[src/rtl/ehl_generic2apb.sv]
// APB initiator: turns a single-outstanding generic register request into one
// APB transfer, returning read data, slave error and a wait-state timeout flag.
module ehl_generic2apb #(
    parameter int DATA_WIDTH = 32,
    parameter int ADR_WIDTH  = 6,
    parameter int TIMEOUT    = 16
) (
    input  logic                  pclk,
    input  logic                  presetn,
    input  logic                  req,
    input  logic                  we,
    input  logic [ADR_WIDTH-1:0]  adr,
    input  logic [DATA_WIDTH-1:0] wdata,
    output logic                  ready,
    output logic                  done,
    output logic [DATA_WIDTH-1:0] rdata,
    output logic                  err,
    output logic                  tout,
    output logic [ADR_WIDTH-1:0]  paddr,
    output logic                  pwrite,
    output logic                  psel,
    output logic                  penable,
    output logic [DATA_WIDTH-1:0] pwdata,
    input  logic                  pready,
    input  logic                  pslverr,
    input  logic [DATA_WIDTH-1:0] prdata
);

    typedef enum logic [1:0] {
        IDLE   = 2'd0,
        SETUP  = 2'd1,
        ACCESS = 2'd2
    } state_t;

    localparam logic [16:0] LIMIT = 17'(TIMEOUT);

    state_t                  state, state_d;
    logic [15:0]             wait_cnt, wait_cnt_d;
    logic [16:0]             wait_next;
    logic                    limit_hit;
    logic                    done_d, err_d, tout_d, pwrite_d;
    logic [DATA_WIDTH-1:0]   rdata_d, pwdata_d;
    logic [ADR_WIDTH-1:0]    paddr_d;

    // The count includes the current stalled cycle, so TIMEOUT=N aborts on the N-th stall.
    assign wait_next = {1'b0, wait_cnt} + 17'd1;
    assign limit_hit = (TIMEOUT != 0) && (wait_next >= LIMIT);

    always_comb begin
        state_d    = state;
        wait_cnt_d = wait_cnt;
        done_d     = 1'b0;
        err_d      = err;
        tout_d     = tout;
        rdata_d    = rdata;
        paddr_d    = paddr;
        pwrite_d   = pwrite;
        pwdata_d   = pwdata;
        unique case (state)
            IDLE: begin
                if (req) begin
                    state_d    = SETUP;
                    wait_cnt_d = '0;
                    paddr_d    = adr;
                    pwrite_d   = we;
                    pwdata_d   = wdata;
                end
            end
            SETUP: state_d = ACCESS;
            ACCESS: begin
                if (pready) begin
                    state_d = IDLE;
                    done_d  = 1'b1;
                    err_d   = pslverr;
                    tout_d  = 1'b0;
                    if (!pwrite) rdata_d = prdata;
                end else begin
                    wait_cnt_d = (wait_cnt == 16'hFFFF) ? wait_cnt : wait_next[15:0];
                    if (limit_hit) begin
                        state_d = IDLE;
                        done_d  = 1'b1;
                        err_d   = 1'b1;
                        tout_d  = 1'b1;
                        if (!pwrite) rdata_d = '0;
                    end
                end
            end
            default: state_d = IDLE;
        endcase
    end

    always_ff @(posedge pclk or negedge presetn) begin
        if (!presetn) begin
            state    <= IDLE;
            wait_cnt <= '0;
            ready    <= 1'b1;
            done     <= 1'b0;
            rdata    <= '0;
            err      <= 1'b0;
            tout     <= 1'b0;
            paddr    <= '0;
            pwrite   <= 1'b0;
            psel     <= 1'b0;
            penable  <= 1'b0;
            pwdata   <= '0;
        end else begin
            state    <= state_d;
            wait_cnt <= wait_cnt_d;
            ready    <= (state_d == IDLE);
            done     <= done_d;
            rdata    <= rdata_d;
            err      <= err_d;
            tout     <= tout_d;
            paddr    <= paddr_d;
            pwrite   <= pwrite_d;
            psel     <= (state_d != IDLE);
            penable  <= (state_d == ACCESS);
            pwdata   <= pwdata_d;
        end
    end

endmodule

[config.mk]
export PLATFORM = asap7
export DESIGN_NAME = ehl_generic2apb
export DESIGN_NICKNAME = d
export VERILOG_FILES = /design/src/rtl/ehl_generic2apb.sv
export SDC_FILE = /design/constraint.sdc
export NUM_CORES = 1
export LEC_CHECK = 0
export BUFFER_PORTS_ARGS = -buffer_cell BUFx2_ASAP7_75t_R
export CORE_UTILIZATION = 53
export CORNER = TC
export DETAILED_ROUTE_END_ITERATION = 16
export PLACE_DENSITY = 0.82
export SYNTH_ARGS = -nofsm -noshare
export SYNTH_HDL_FRONTEND = slang
export SYNTH_SLANG_ARGS = --single-unit
[constraint.sdc]
# times in ps, capacitances in fF
create_clock -name pclk -period 420 [get_ports pclk]
set_input_delay 21 -clock pclk [delete_from_list [all_inputs] [get_ports pclk]]
set_output_delay 21 -clock pclk [all_outputs]
set_load 1 [all_outputs]
# ---- Yosys cells after proc, flatten, opt, wreduce, memory -nomap -nowiden
# Cells that the tools add are included.
dict set report word_totals {
  ff_bits 95
  out_inout_bits 77
  inputBits 76
  elab_cells 50
}
dict set report op_classes {
  reduce_logical 9
  eq_ne 9
  order_cmp 1
  add_sub_neg 1
  muxes 18
}
# op count
set ops {}
lappend ops {{$mux W32} 4}
lappend ops {{$mux W16} 3}
lappend ops {{$pmux W16 S2} 1}
lappend ops {{$add A16 B1 Y17 const B} 1}
lappend ops {{$ge A17 B5 Y1 const B} 1}
lappend ops {{$eq A16 B16 Y1 const B} 1}
lappend ops {{$ne A2 B2 Y1 const B} 5}
lappend ops {{$reduce_and A4 Y1} 2}
lappend ops {{$mux W1} 6}
lappend ops {{$mux W2} 3}
lappend ops {{$pmux W2 S3} 1}
lappend ops {{$reduce_bool A2 Y1} 3}
lappend ops {{$eq A2 B2 Y1 const B} 2}
lappend ops {{$logic_not A2 Y1} 2}
lappend ops {{$reduce_and A2 Y1} 2}
lappend ops {{$eq A2 B1 Y1 const B} 1}

# ---- Depth between registers and ports, before layout
# Gate-level depths: netlist (run 1).
dict set report depth {
  depth_word 6
  ltp_mapped 8
  depth_no_buf 5
}

# ---- Least setup slack after synthesis (run 1)
# No wires, ideal clock.
dict set report synth_path {
  path_kind {register to register}
  startpoint {register wait_cnt[3]}
  endpoint {register wait_cnt[11]}
  stages_incl_launch_ff 9
  arrival_time_ps 325.1
  path_buffers 3
  t_required_ps 398.8
  setup_time_ps 21.2
  slack_ps 73.8
  period_less_slack_ps 346.2
  cell_sequence {DFFASRHQNx1 > BUFx6f > OR5x1 > BUFx6f > OR5x1 > OA21x2 > BUFx6f > OR3x1 > NAND2x2}
}
dict set report synth_between {
  elab_chain_len 4
  word_cells_on_any_way 7
  classes_between {add/sub: 1; eq/ne: 2; mux: 3; reduce/logical: 1}
}
# element line_no
set synth_lines {}
lappend synth_lines {{start, declared} 38} ;# logic [15:0] wait_cnt, wait_cnt_d;
lappend synth_lines {{start signal, assigned} 108} ;# wait_cnt <= wait_cnt_d;
lappend synth_lines {{$add A16 B1 Y17} 46} ;# assign wait_next = {1'b0, wait_cnt} + 17'd1;
lappend synth_lines {{$mux W16} 78} ;# wait_cnt_d = (wait_cnt == 16'hFFFF) ? wait_cnt : wait_next[15:0];
lappend synth_lines {{$mux W16} 71} ;# if (pready) begin
lappend synth_lines {{$pmux W16 S2} 59} ;# unique case (state)
# Parallel ways exist; a longest one is shown, timed or not. The select of a mux whose other input is x is not followed.
# A chain may end at the register's enable or synchronous reset.

# ---- Worst setup path after layout (run 1)
dict set report layout_path {
  startpoint {register wait_cnt[4]}
  endpoint {register rdata[29]}
}
dict set report layout_between {
  elab_chain_len 4
  word_cells_on_any_way 5
  classes_between {add/sub: 1; order compare: 1; eq/ne: 1; reduce/logical: 2}
}
# element line_no
set layout_lines {}
lappend layout_lines {{$add A16 B1 Y17 (*)} 46}
lappend layout_lines {{$ge A17 B5 Y1 (*)} 47} ;# assign limit_hit = (TIMEOUT != 0) && (wait_next >= LIMIT);
lappend layout_lines {{$ne A2 B2 Y1 (no source line) or $reduce_bool A2 Y1 (tied branches)} n/a}
lappend layout_lines {{$reduce_and A4 Y1 (no source line) (*)} n/a}
lappend layout_lines {{end signal, assigned} 111} ;# rdata <= rdata_d;
lappend layout_lines {{end, declared} 16} ;# output logic [DATA_WIDTH-1:0] rdata,
# Every way passes the cells marked *; elsewhere a longest branch is shown, timed or not.

==> run metrics, run 1 <==
status=finished, final reports clean; Num CTS Buffers=9; Setup crit end kind=register; max cap viols=0; CP Launch Type=register; Power Density=11300 nW/um^2; top sig layer=M5; clock sink count=94; Via density=6.40; worst min-delay path class=input port to async pin; DRT antenna net count=0; post-place setup slack=52.8 ps; M4 WL post-DR=202 um; Reg2Reg Depth=6; FF-to-FF setup slack=40 ps; GPL Wtd Cong=0.566; Mapped Area=67.5 sq um; worst slew pin tran=249 ps; RSZ-0062 raised after global routing=no; crit path DAT=426 ps; root buf cell=BUFx4; Hold Fails Final Rpt=0; fin area=93.0 sq um; # rows=41; P&R area growth vs syn=37.8%; diodes inserted=0; CTS tree=built; Tmin final=380 ps; Vias=5666; Max Freq=2.63 GHz; Die X=13.3 um; die area=177 sq um; global-route wire length before repair=2.60 mm; WL per Instance=1.80 um; RR Startpoint=wait_cnt[4]; Synth Warn #=1; Crit Reg-Reg Endpoint=rdata[29]; Cell variety after synth=34; FILL cells=575; wire length on M2=518 um; register area=35.6 sq um; Reg clk slew, reported paths=27 ps; Final setup viols=0; fin worst setup slack=40.0 ps; Post-Synthesis Cells=454; Synth area leader=DFFASRHQNx1; largest net degree at the start of global routing=75; Initial DRT Pass Iterations=4; P_leak=65.0 nW; Total Power=1.05 mW; Slew Viols, Final=0; Seq/Total Area, Yosys=0.528; clock skew=4.36 ps; H-Tree Depth=3; Seq cells post-synth=94; Slew headroom=0.223; Area contributors post-synth=DFFASRHQNx1 (53%), AO221x2 (6.9%), AO21x1 (6.1%); residual DRC count=0; M3 wire length=789 um; total track usage=0.112; Synth top area share=0.528; IO Pins=153; global route overflow=0; final worst path period share=0.905; Iter 0 DRT Violations=137; crit-path max FO=33; clock buffer depth=2; VDD IR-drop max=9.59 mV; share of layout cells above drive strength 1=0.461; Placed Area=83.4 sq um; number of global-route vias before repair=5506; Syn Area/Cell=0.149 sq um; WL final=1.60 mm; core area=124 sq um; DPL Wire Length=1.05 mm; Die Y=13.3 um; Port Buffer Count=152; Crit Path Category=register to register; Req. time, crit path=466 ps; final net count=877; Multi-input gate area=25.6 sq um; Worst-Skew Late Latency=65 ps; setup TNS=0 ps; starting density of the core=0.543
==> layer usage <==
metal / GRT usage / vias up
M6: 0 / 0
M1: - / 2097
M3: 0.229 / 468
M7: 0 / -
M2: 0.243 / 3021
M5: 0.0438 / 0
M4: 0.0351 / 80
==> power by group <==
| group | internal (mW) | switching (mW) | total [mW] |
|---|---|---|---|
| registers | 0.373 | 0.0485 | 0.421 |
| logic | 0.242 | 0.236 | 0.479 |
| clock network | 0.0690 | 0.0851 | 0.154 |
| total | 0.684 | 0.370 | 1.05 |
==> worst max-delay path: stages, from the launching register on <==
cell and delay, ps:
DFFASRHQNx1 81, OR5x1 58, BUFx3 29, OR2x2 27, AOI221x1 23, AND4x2 81, AO221x2 52
==> final cells by class <==
class                   count  area share
tie cells                  94      0.0442
well taps                  82      0.0257
repair buffers            267       0.210
flip-flops and latches     94       0.383
clock buffers              12      0.0161
clock inverters             2     0.00188
multi-input cells         243       0.276
inverters                  92      0.0432
==> synthesized netlist by cell type, drive strengths merged <==
master,instances
BUF,24
AOI211,1
OA211,2
OA21,4
NOR2,45
AOI221,1
OA22,1
OA31,2
TIEHI,1
AO32,1
AO22,3
OAI21,7
AND3,13
AO21,47
OR5,4
AND5,2
NAND2,4
NAND3,1
AO221,37
NOR3,2
OR3,10
DFFASRHQN,94
AND4,1
OR4,4
AND2,42
XNOR2,1
INV,92
OAI22,2
OR2,6
==> cells by family (layout without fill, tap and decap cells) <==
group,Yosys count,after routing,synth area share
xor+xnor,1,1,0.00237
compound gates,108,108,0.195
other cells,1,94,0.000648
buf+inv,116,373,0.0920
flops,94,94,0.528
simple gates,134,134,0.183
==> cells in the final DEF, fill, tap and decap left out, types with 2 or more instances in the layout <==
cell,count
AND2x2,41
AND3x1,13
AND5x1,2
AO21x1,47
AO221x1,8
AO221x2,29
AO22x1,3
BUFx10,2
BUFx2,260
BUFx3,7
BUFx4,9
DFFASRHQNx1,94
INVx1,92
NAND2x1,3
NOR2x1,45
NOR3x1,2
OA211x2,2
OA21x2,4
OA31x2,2
OAI21x1,7
OAI22x1,2
OR2x2,6
OR3x1,9
OR4x1,4
OR5x1,4
TIEHIx1,94
==> sequential cells by signal, indices dropped and copies added, names as in the netlist <==
register / count
rdata: 32
pwdata: 32
psel: 1
ready: 1
pwrite: 1
err: 1
state: 1
paddr: 6
tout: 1
wait_cnt: 16
penable: 1
done: 1
==> through the flow <==
stage / instances / utilization / hold WS, ps
2_1_floorplan: 547 / - / -5.67
3_3_place_gp: 763 / 0.671 / 37.6
3_5_place_dp: 763 / 0.671 / 37.9
4_1_cts: 886 / 0.748 / 3.47
5_1_grt: 886 / 0.748 / 2.01
6_report: 886 / 0.748 / 3.84
==> worst max-delay path by stage <==
stage | from | depth (start not counted) | end
floorplan | wait_cnt[3] | 8 | wait_cnt[11]
global placement | state[0] | 6 | pwdata[11]
detailed placement | wait_cnt[4] | 6 | rdata[30]
CTS | wait_cnt[4] | 6 | rdata[29]
global route | state[0] | 6 | pwdata[7]
finish | wait_cnt[4] | 6 | rdata[29]
==> timing repair <==
| action | 4_1_cts | 5_1_grt |
|---|---|---|
| hold endpoints to repair | 106 | 0 |
| endpoints found under the setup margin | 0 | 0 |
| hold buffers | 109 | 0 |
| gates resized for setup | 0 | 0 |
| setup buffers | 0 | 0 |
(Power assumes the default switching activity.)
==> run 2: changes to the inputs <==
==> constraint.sdc (replaced) <==
# times in ps, capacitances in fF
create_clock -name pclk -period 420 [get_ports pclk]
set_input_delay 0 -clock pclk [delete_from_list [all_inputs] [get_ports pclk]]
set_output_delay 0 -clock pclk [all_outputs]
set_load 1 [all_outputs]
==> run 2 against run 1 <==
Against the previous run:
- first-iteration DRC count is 36% higher
- die area stayed put
- sequential cell count stayed put
- critical endpoint is now rdata[10]
==> run metrics, run 2 (synthesis results as in run 1) <==
status=finished, final reports clean (unchanged); Final setup viols=0 (unchanged); DP Cell Count=763 (unchanged); root buf cell=BUFx4 (unchanged); Iter 0 DRT Violations=187 (was 137); Tmin final=394 ps (was 380 ps); setup TNS=0 ps (unchanged); commonest non-fill, non-tap cell in the layout=BUFx2 (unchanged); Initial DRT Pass Iterations=4 (unchanged); GPL Wtd Cong=0.563 (was 0.566); die area=177 sq um (unchanged); Slew Viols, Final=0 (unchanged); RR Startpoint=wait_cnt[4] (unchanged); # rows=41 (unchanged); hold_sp=adr[0]; core area=124 sq um (unchanged); final worst path period share=0.938 (was 0.905); global-route wire length before repair=2.82 mm (was 2.60 mm); H-Tree Depth=3 (unchanged); FF-to-FF setup slack=26 ps (was 40 ps); Via density=6.47 (was 6.40); Max Freq=2.54 GHz (was 2.63 GHz); Die X=13.3 um (unchanged); WL final=1.99 mm (was 1.60 mm); largest net degree at the start of global routing=69 (was 75); number of global-route vias before repair=5683 (was 5506); worst min-delay path class=input port to register (was input port to async pin); WL per Instance=2.01 um (was 1.80 um); Placed Area=83.4 sq um (unchanged); Critical Path Start=wait_cnt[4] (unchanged); Hold Fails Final Rpt=0 (unchanged); Post-Layout Cell Count=989 (was 886); Num CTS Buffers=9 (unchanged); IO Pins=153 (unchanged); Port Buffer Count=152 (unchanged); Setup crit end kind=register (unchanged); highest-count cells in the layout ignoring fill and taps=BUFx2 (365), DFFASRHQNx1 (94), TIEHIx1 (94) (was BUFx2 (260), DFFASRHQNx1 (94), TIEHIx1 (94)); register area=35.6 sq um (unchanged); clock skew=5.41 ps (was 4.36 ps); Crit Path Category=register to register (unchanged); Power Density=11100 nW/um^2 (was 11300 nW/um^2); Die Y=13.3 um (unchanged); clock buffer depth=2 (unchanged); crit path DAT=444 ps (was 426 ps); share of layout cells above drive strength 1=0.523 (was 0.461); Worst-Skew Late Latency=67 ps (was 65 ps); DRT antenna net count=0 (unchanged); diodes inserted=0 (unchanged); starting density of the core=0.543 (unchanged); crit-path max FO=33 (unchanged); FILL cells=488 (was 575); final net count=982 (was 877); P&R area growth vs syn=48.7% (was 37.8%); Total Power=1.12 mW (was 1.05 mW); fin area=100 sq um (was 93.0 sq um); P_leak=73.6 nW (was 65.0 nW); Slew headroom=0.490 (was 0.223); clock sink count=94 (unchanged); Vias=6395 (was 5666); max cap viols=0 (unchanged); Req. time, crit path=470 ps (was 466 ps); post-CTS sizing=0 (unchanged); worst slew pin tran=163 ps (was 249 ps); total track usage=0.124 (was 0.112); residual DRC count=0 (unchanged); Largest regs=pwdata: 32 flops, rdata: 32 flops, wait_cnt: 16 flops (unchanged); DPL Wire Length=1.07 mm (was 1.05 mm); Multi-input gate area=25.6 sq um (unchanged); CTS tree=built (unchanged); global route overflow=0 (unchanged); RSZ-0062 raised after global routing=no (unchanged); CP Launch Type=register (unchanged); Reg clk slew, reported paths=27 ps (about the same); VDD IR-drop max=8.86 mV (was 9.59 mV)
run 2: worst max-delay path, stage by stage, from the launching register on:
cell         delay [ps]
DFFASRHQNx1          81
OR5x1                57
BUFx3                29
OR2x2                28
AOI221x1             22
AND4x2               83
AO221x2              51
BUFx2                20
run 2: per-stage QoR:
step	utilization	setup WS [ps]	hold WS (ps)
floorplan	-	73.8	-26.7
global placement	0.671	59.0	18.1
detailed placement	0.671	52.3	18.3
CTS	0.774	33.5	-32.9
global route	0.808	21.5	-0.656
finish	0.808	26.1	1.26
run 2: worst paths after layout:
kind                                 to  depth (start not counted)
min                            paddr[0]                          5
max                           rdata[10]                          7
min reg2reg                wait_cnt[15]                          1
min in group asynchronous    pwdata[29]                          5
max reg2reg                   rdata[10]                          7
max in group asynchronous         ready                          5
run 2: cell type report:
class,instances,area share
timing repair buffer,372,0.271
tie,94,0.0409
inverter,92,0.0401
tap,82,0.0238
sequential,94,0.355
multi-input combinational,243,0.255
clock buffer,11,0.0129
clock inverter,1,0.000871
run 2: repair_timing:
action                                 4_1_cts  5_1_grt
setup buffers                                0        0
hold buffers                               157       57
endpoints found under the hold margin      142       91
run 2: metal layers:
metal	wire length, um	GRT usage	vias to the layer above
M1	-	-	2305
M2	568	0.262	3336
M3	1040	0.261	633
M4	277	0.0389	117
M5	102	0.0485	2
M6	0	0	2
M7	0	0	-
run 2: power by group:
part           internal [mW]  switching [mW]  total (mW)
Clock                 0.0579          0.0852       0.143
Combinational          0.287           0.265       0.552
Sequential             0.373          0.0516       0.424
Total                  0.718           0.401        1.12
==> run 3: changes to the inputs <==
==> config.mk (replaced) <==
export PLATFORM = asap7
export DESIGN_NAME = ehl_generic2apb
export DESIGN_NICKNAME = d
export VERILOG_FILES = /design/src/rtl/ehl_generic2apb.sv
export SDC_FILE = /design/constraint.sdc
export NUM_CORES = 1
export LEC_CHECK = 0
export CORE_UTILIZATION = 55
export CORNER = TC
export DETAILED_ROUTE_END_ITERATION = 16
export DONT_BUFFER_PORTS = 1
export PLACE_DENSITY = 0.73
export RECOVER_POWER = 25
export SYNTH_ARGS = -nofsm -noshare
export SYNTH_HDL_FRONTEND = slang
export SYNTH_SLANG_ARGS = --single-unit
==> run 3 against run 2 <==
Against the previous run:
- the flow now finishes with violations (hold timing, slew limit)
- final cell count decreased by 8.6%
- via count decreased by 8.3%
- clock skew decreased by 0.83 ps
- power decreased by 2.5%
- critical path depth increased by 1
- die area decreased by 3.1%
- sequential cell count unchanged
- count of clock-buffer cells in the layout decreased by 2
- utilization decreased by 1.4 points
==> run metrics, run 3 (synthesis results as in run 1) <==
crit path DAT=473 ps (was 444 ps); VDD IR-drop max=8.39 mV (was 8.86 mV); fin worst setup slack=12.0 ps (was 26.1 ps); Slew Viols, Final=95 (was 0); commonest non-fill, non-tap cell in the layout=BUFx2 (unchanged); CTS tree=built (unchanged); Num CTS Buffers=9 (unchanged); Die X=13.1 um (was 13.3 um); share of layout cells above drive strength 1=0.475 (was 0.523); residual DRC count=0 (unchanged); global route overflow=0 (unchanged); GPL Wtd Cong=0.567 (was 0.563); Die Y=13.1 um (was 13.3 um); crit-path cells=NAND2x1, OR2x2, INVx1, BUFx3, AND2x2, BUFx2, AO21x1, BUFx2 (was OR5x1, BUFx3, OR2x2, AOI221x1, AND4x2, AO221x2, BUFx2); H-Tree Depth=3 (unchanged); root buf cell=BUFx4 (unchanged); total track usage=0.103 (was 0.124); RSZ-0062 raised after global routing=no (unchanged); Setup crit end kind=register (unchanged); register area=35.6 sq um (unchanged); Power Density=11600 nW/um^2 (was 11100 nW/um^2); Vias=5862 (was 6395); final net count=896 (was 982); Final setup viols=0 (unchanged); worst min-delay path class=input port to register (unchanged); FF-to-FF setup slack=12 ps (was 26 ps); status=finished with violations (was finished, final reports clean); Initial DRT Pass Iterations=6 (was 4); starting density of the core=0.568 (was 0.543); final worst path period share=0.971 (was 0.938); WL per Instance=1.95 um (was 2.01 um); Reg clk slew, reported paths=30 ps (was 27 ps); FILL cells=449 (was 488); core area=119 sq um (was 124 sq um); DP Cell Count=609 (was 763); Iter 0 DRT Violations=140 (was 187); crit-path max cell delay=92 ps (was 83 ps); Worst-Skew Late Latency=66 ps (was 67 ps); number of global-route vias before repair=4597 (was 5683); max cap viols=0 (unchanged); Hold Slack=-12.9 ps (was 1.26 ps); Hold Fails Final Rpt=5 (was 0); IO Pins=153 (unchanged); Total Power=1.09 mW (was 1.12 mW); clock sink count=94 (unchanged); Largest regs=pwdata: 32 flops, rdata: 32 flops, wait_cnt: 16 flops (unchanged); # rows=40 (was 41); CP Launch Type=register (unchanged); hold_buf cts=128 (was 157); Post-CTS Setup Inserts=0 (unchanged); failing checks=hold timing, slew limit; highest-count cells in the layout ignoring fill and taps=BUFx2 (279), DFFASRHQNx1 (94), TIEHIx1 (94) (was BUFx2 (365), DFFASRHQNx1 (94), TIEHIx1 (94)); Buffers & Inverters on Critical Path=4 (was 2); die area=171 sq um (was 177 sq um); clock skew=4.58 ps (was 5.41 ps); Req. time, crit path=485 ps (was 470 ps); DRT antenna net count=0 (unchanged); largest net degree at the start of global routing=95 (was 69); setup TNS=0 ps (unchanged); Post-Layout Cell Count=904 (was 989); post-place setup slack=48.3 ps (was 52.3 ps); global-route wire length before repair=2.26 mm (was 2.82 mm); crit-path max FO=40 (was 33); P&R area growth vs syn=39.8% (was 48.7%); diodes inserted=0 (unchanged); Max Freq=2.45 GHz (was 2.54 GHz); worst slew pin tran=434 ps (was 163 ps); Slowest-stage cell, CP=DFFASRHQNx1 (was AND4x2); P_leak=67.4 nW (was 73.6 nW); WL final=1.76 mm (was 1.99 mm); crit-path leading delay family=simple AND/OR/NAND/NOR gates (unchanged); Multi-input gate area=25.6 sq um (unchanged); clock buffer depth=2 (unchanged); Tmin final=408 ps (was 394 ps); DPL Wire Length=977 um (was 1.07 mm); Crit Path Category=register to register (unchanged); Slew headroom=-0.355 (was 0.490); Via density=6.48 (was 6.47); CP most frequent cell=BUFx2; Port Buffer Count=0 (was 152)
-- run 3: per-stage QoR --
stage           util  instance area, sq um
6_report       0.794                  94.4
5_1_grt        0.794                  94.4
4_1_cts        0.702                  83.5
3_5_place_dp   0.607                  72.3
3_3_place_gp   0.607                  72.3
2_1_floorplan      -                  71.6
-- run 3: final cells by class --
type | instances | share of cell area
Tie cell | 94 | 0.0435
Timing Repair Buffer | 286 | 0.222
Inverter | 92 | 0.0426
Tap cell | 80 | 0.0247
Multi-Input combinational cell | 243 | 0.272
Clock buffer | 9 | 0.00973
Sequential cell | 94 | 0.377
Clock inverter | 6 | 0.00834
-- run 3: worst reg2reg max path: stages (launching register included) --
cell         delay (ps)
DFFASRHQNx1          92
NAND2x1              42
OR2x2                57
INVx1                43
BUFx3                54
AND2x2               55
BUFx2                20
AO21x1               24
BUFx2                21
-- run 3: path summary, 6_finish.rpt --
kind / startpoint / cells past startpoint / endpoint
setup / recovery: state[0] / 8 / pwdata[20]
hold / removal: adr[4] / 4 / paddr[4]
setup reg to reg: state[0] / 8 / pwdata[20]
hold reg to reg: wait_cnt[15] / 1 / wait_cnt[15]
max in group asynchronous: presetn / 5 / ready
min in group asynchronous: presetn / 5 / rdata[18]
-- run 3: where the power goes --
part           internal [mW]  switching (mW)  leakage (nW)
clock network         0.0471          0.0959          1.76
registers              0.373          0.0474          16.5
logic                  0.271           0.257          49.1
total                  0.691           0.400          67.4
-- run 3: per-layer routing --
layer | track usage | routed length (um) | vias up
M1 | - | - | 2136
M2 | 0.228 | 513 | 3047
M3 | 0.199 | 868 | 558
M4 | 0.0450 | 268 | 121
M5 | 0.0426 | 109 | 0
M6 | 0 | 0 | 0
M7 | 0 | 0 | -
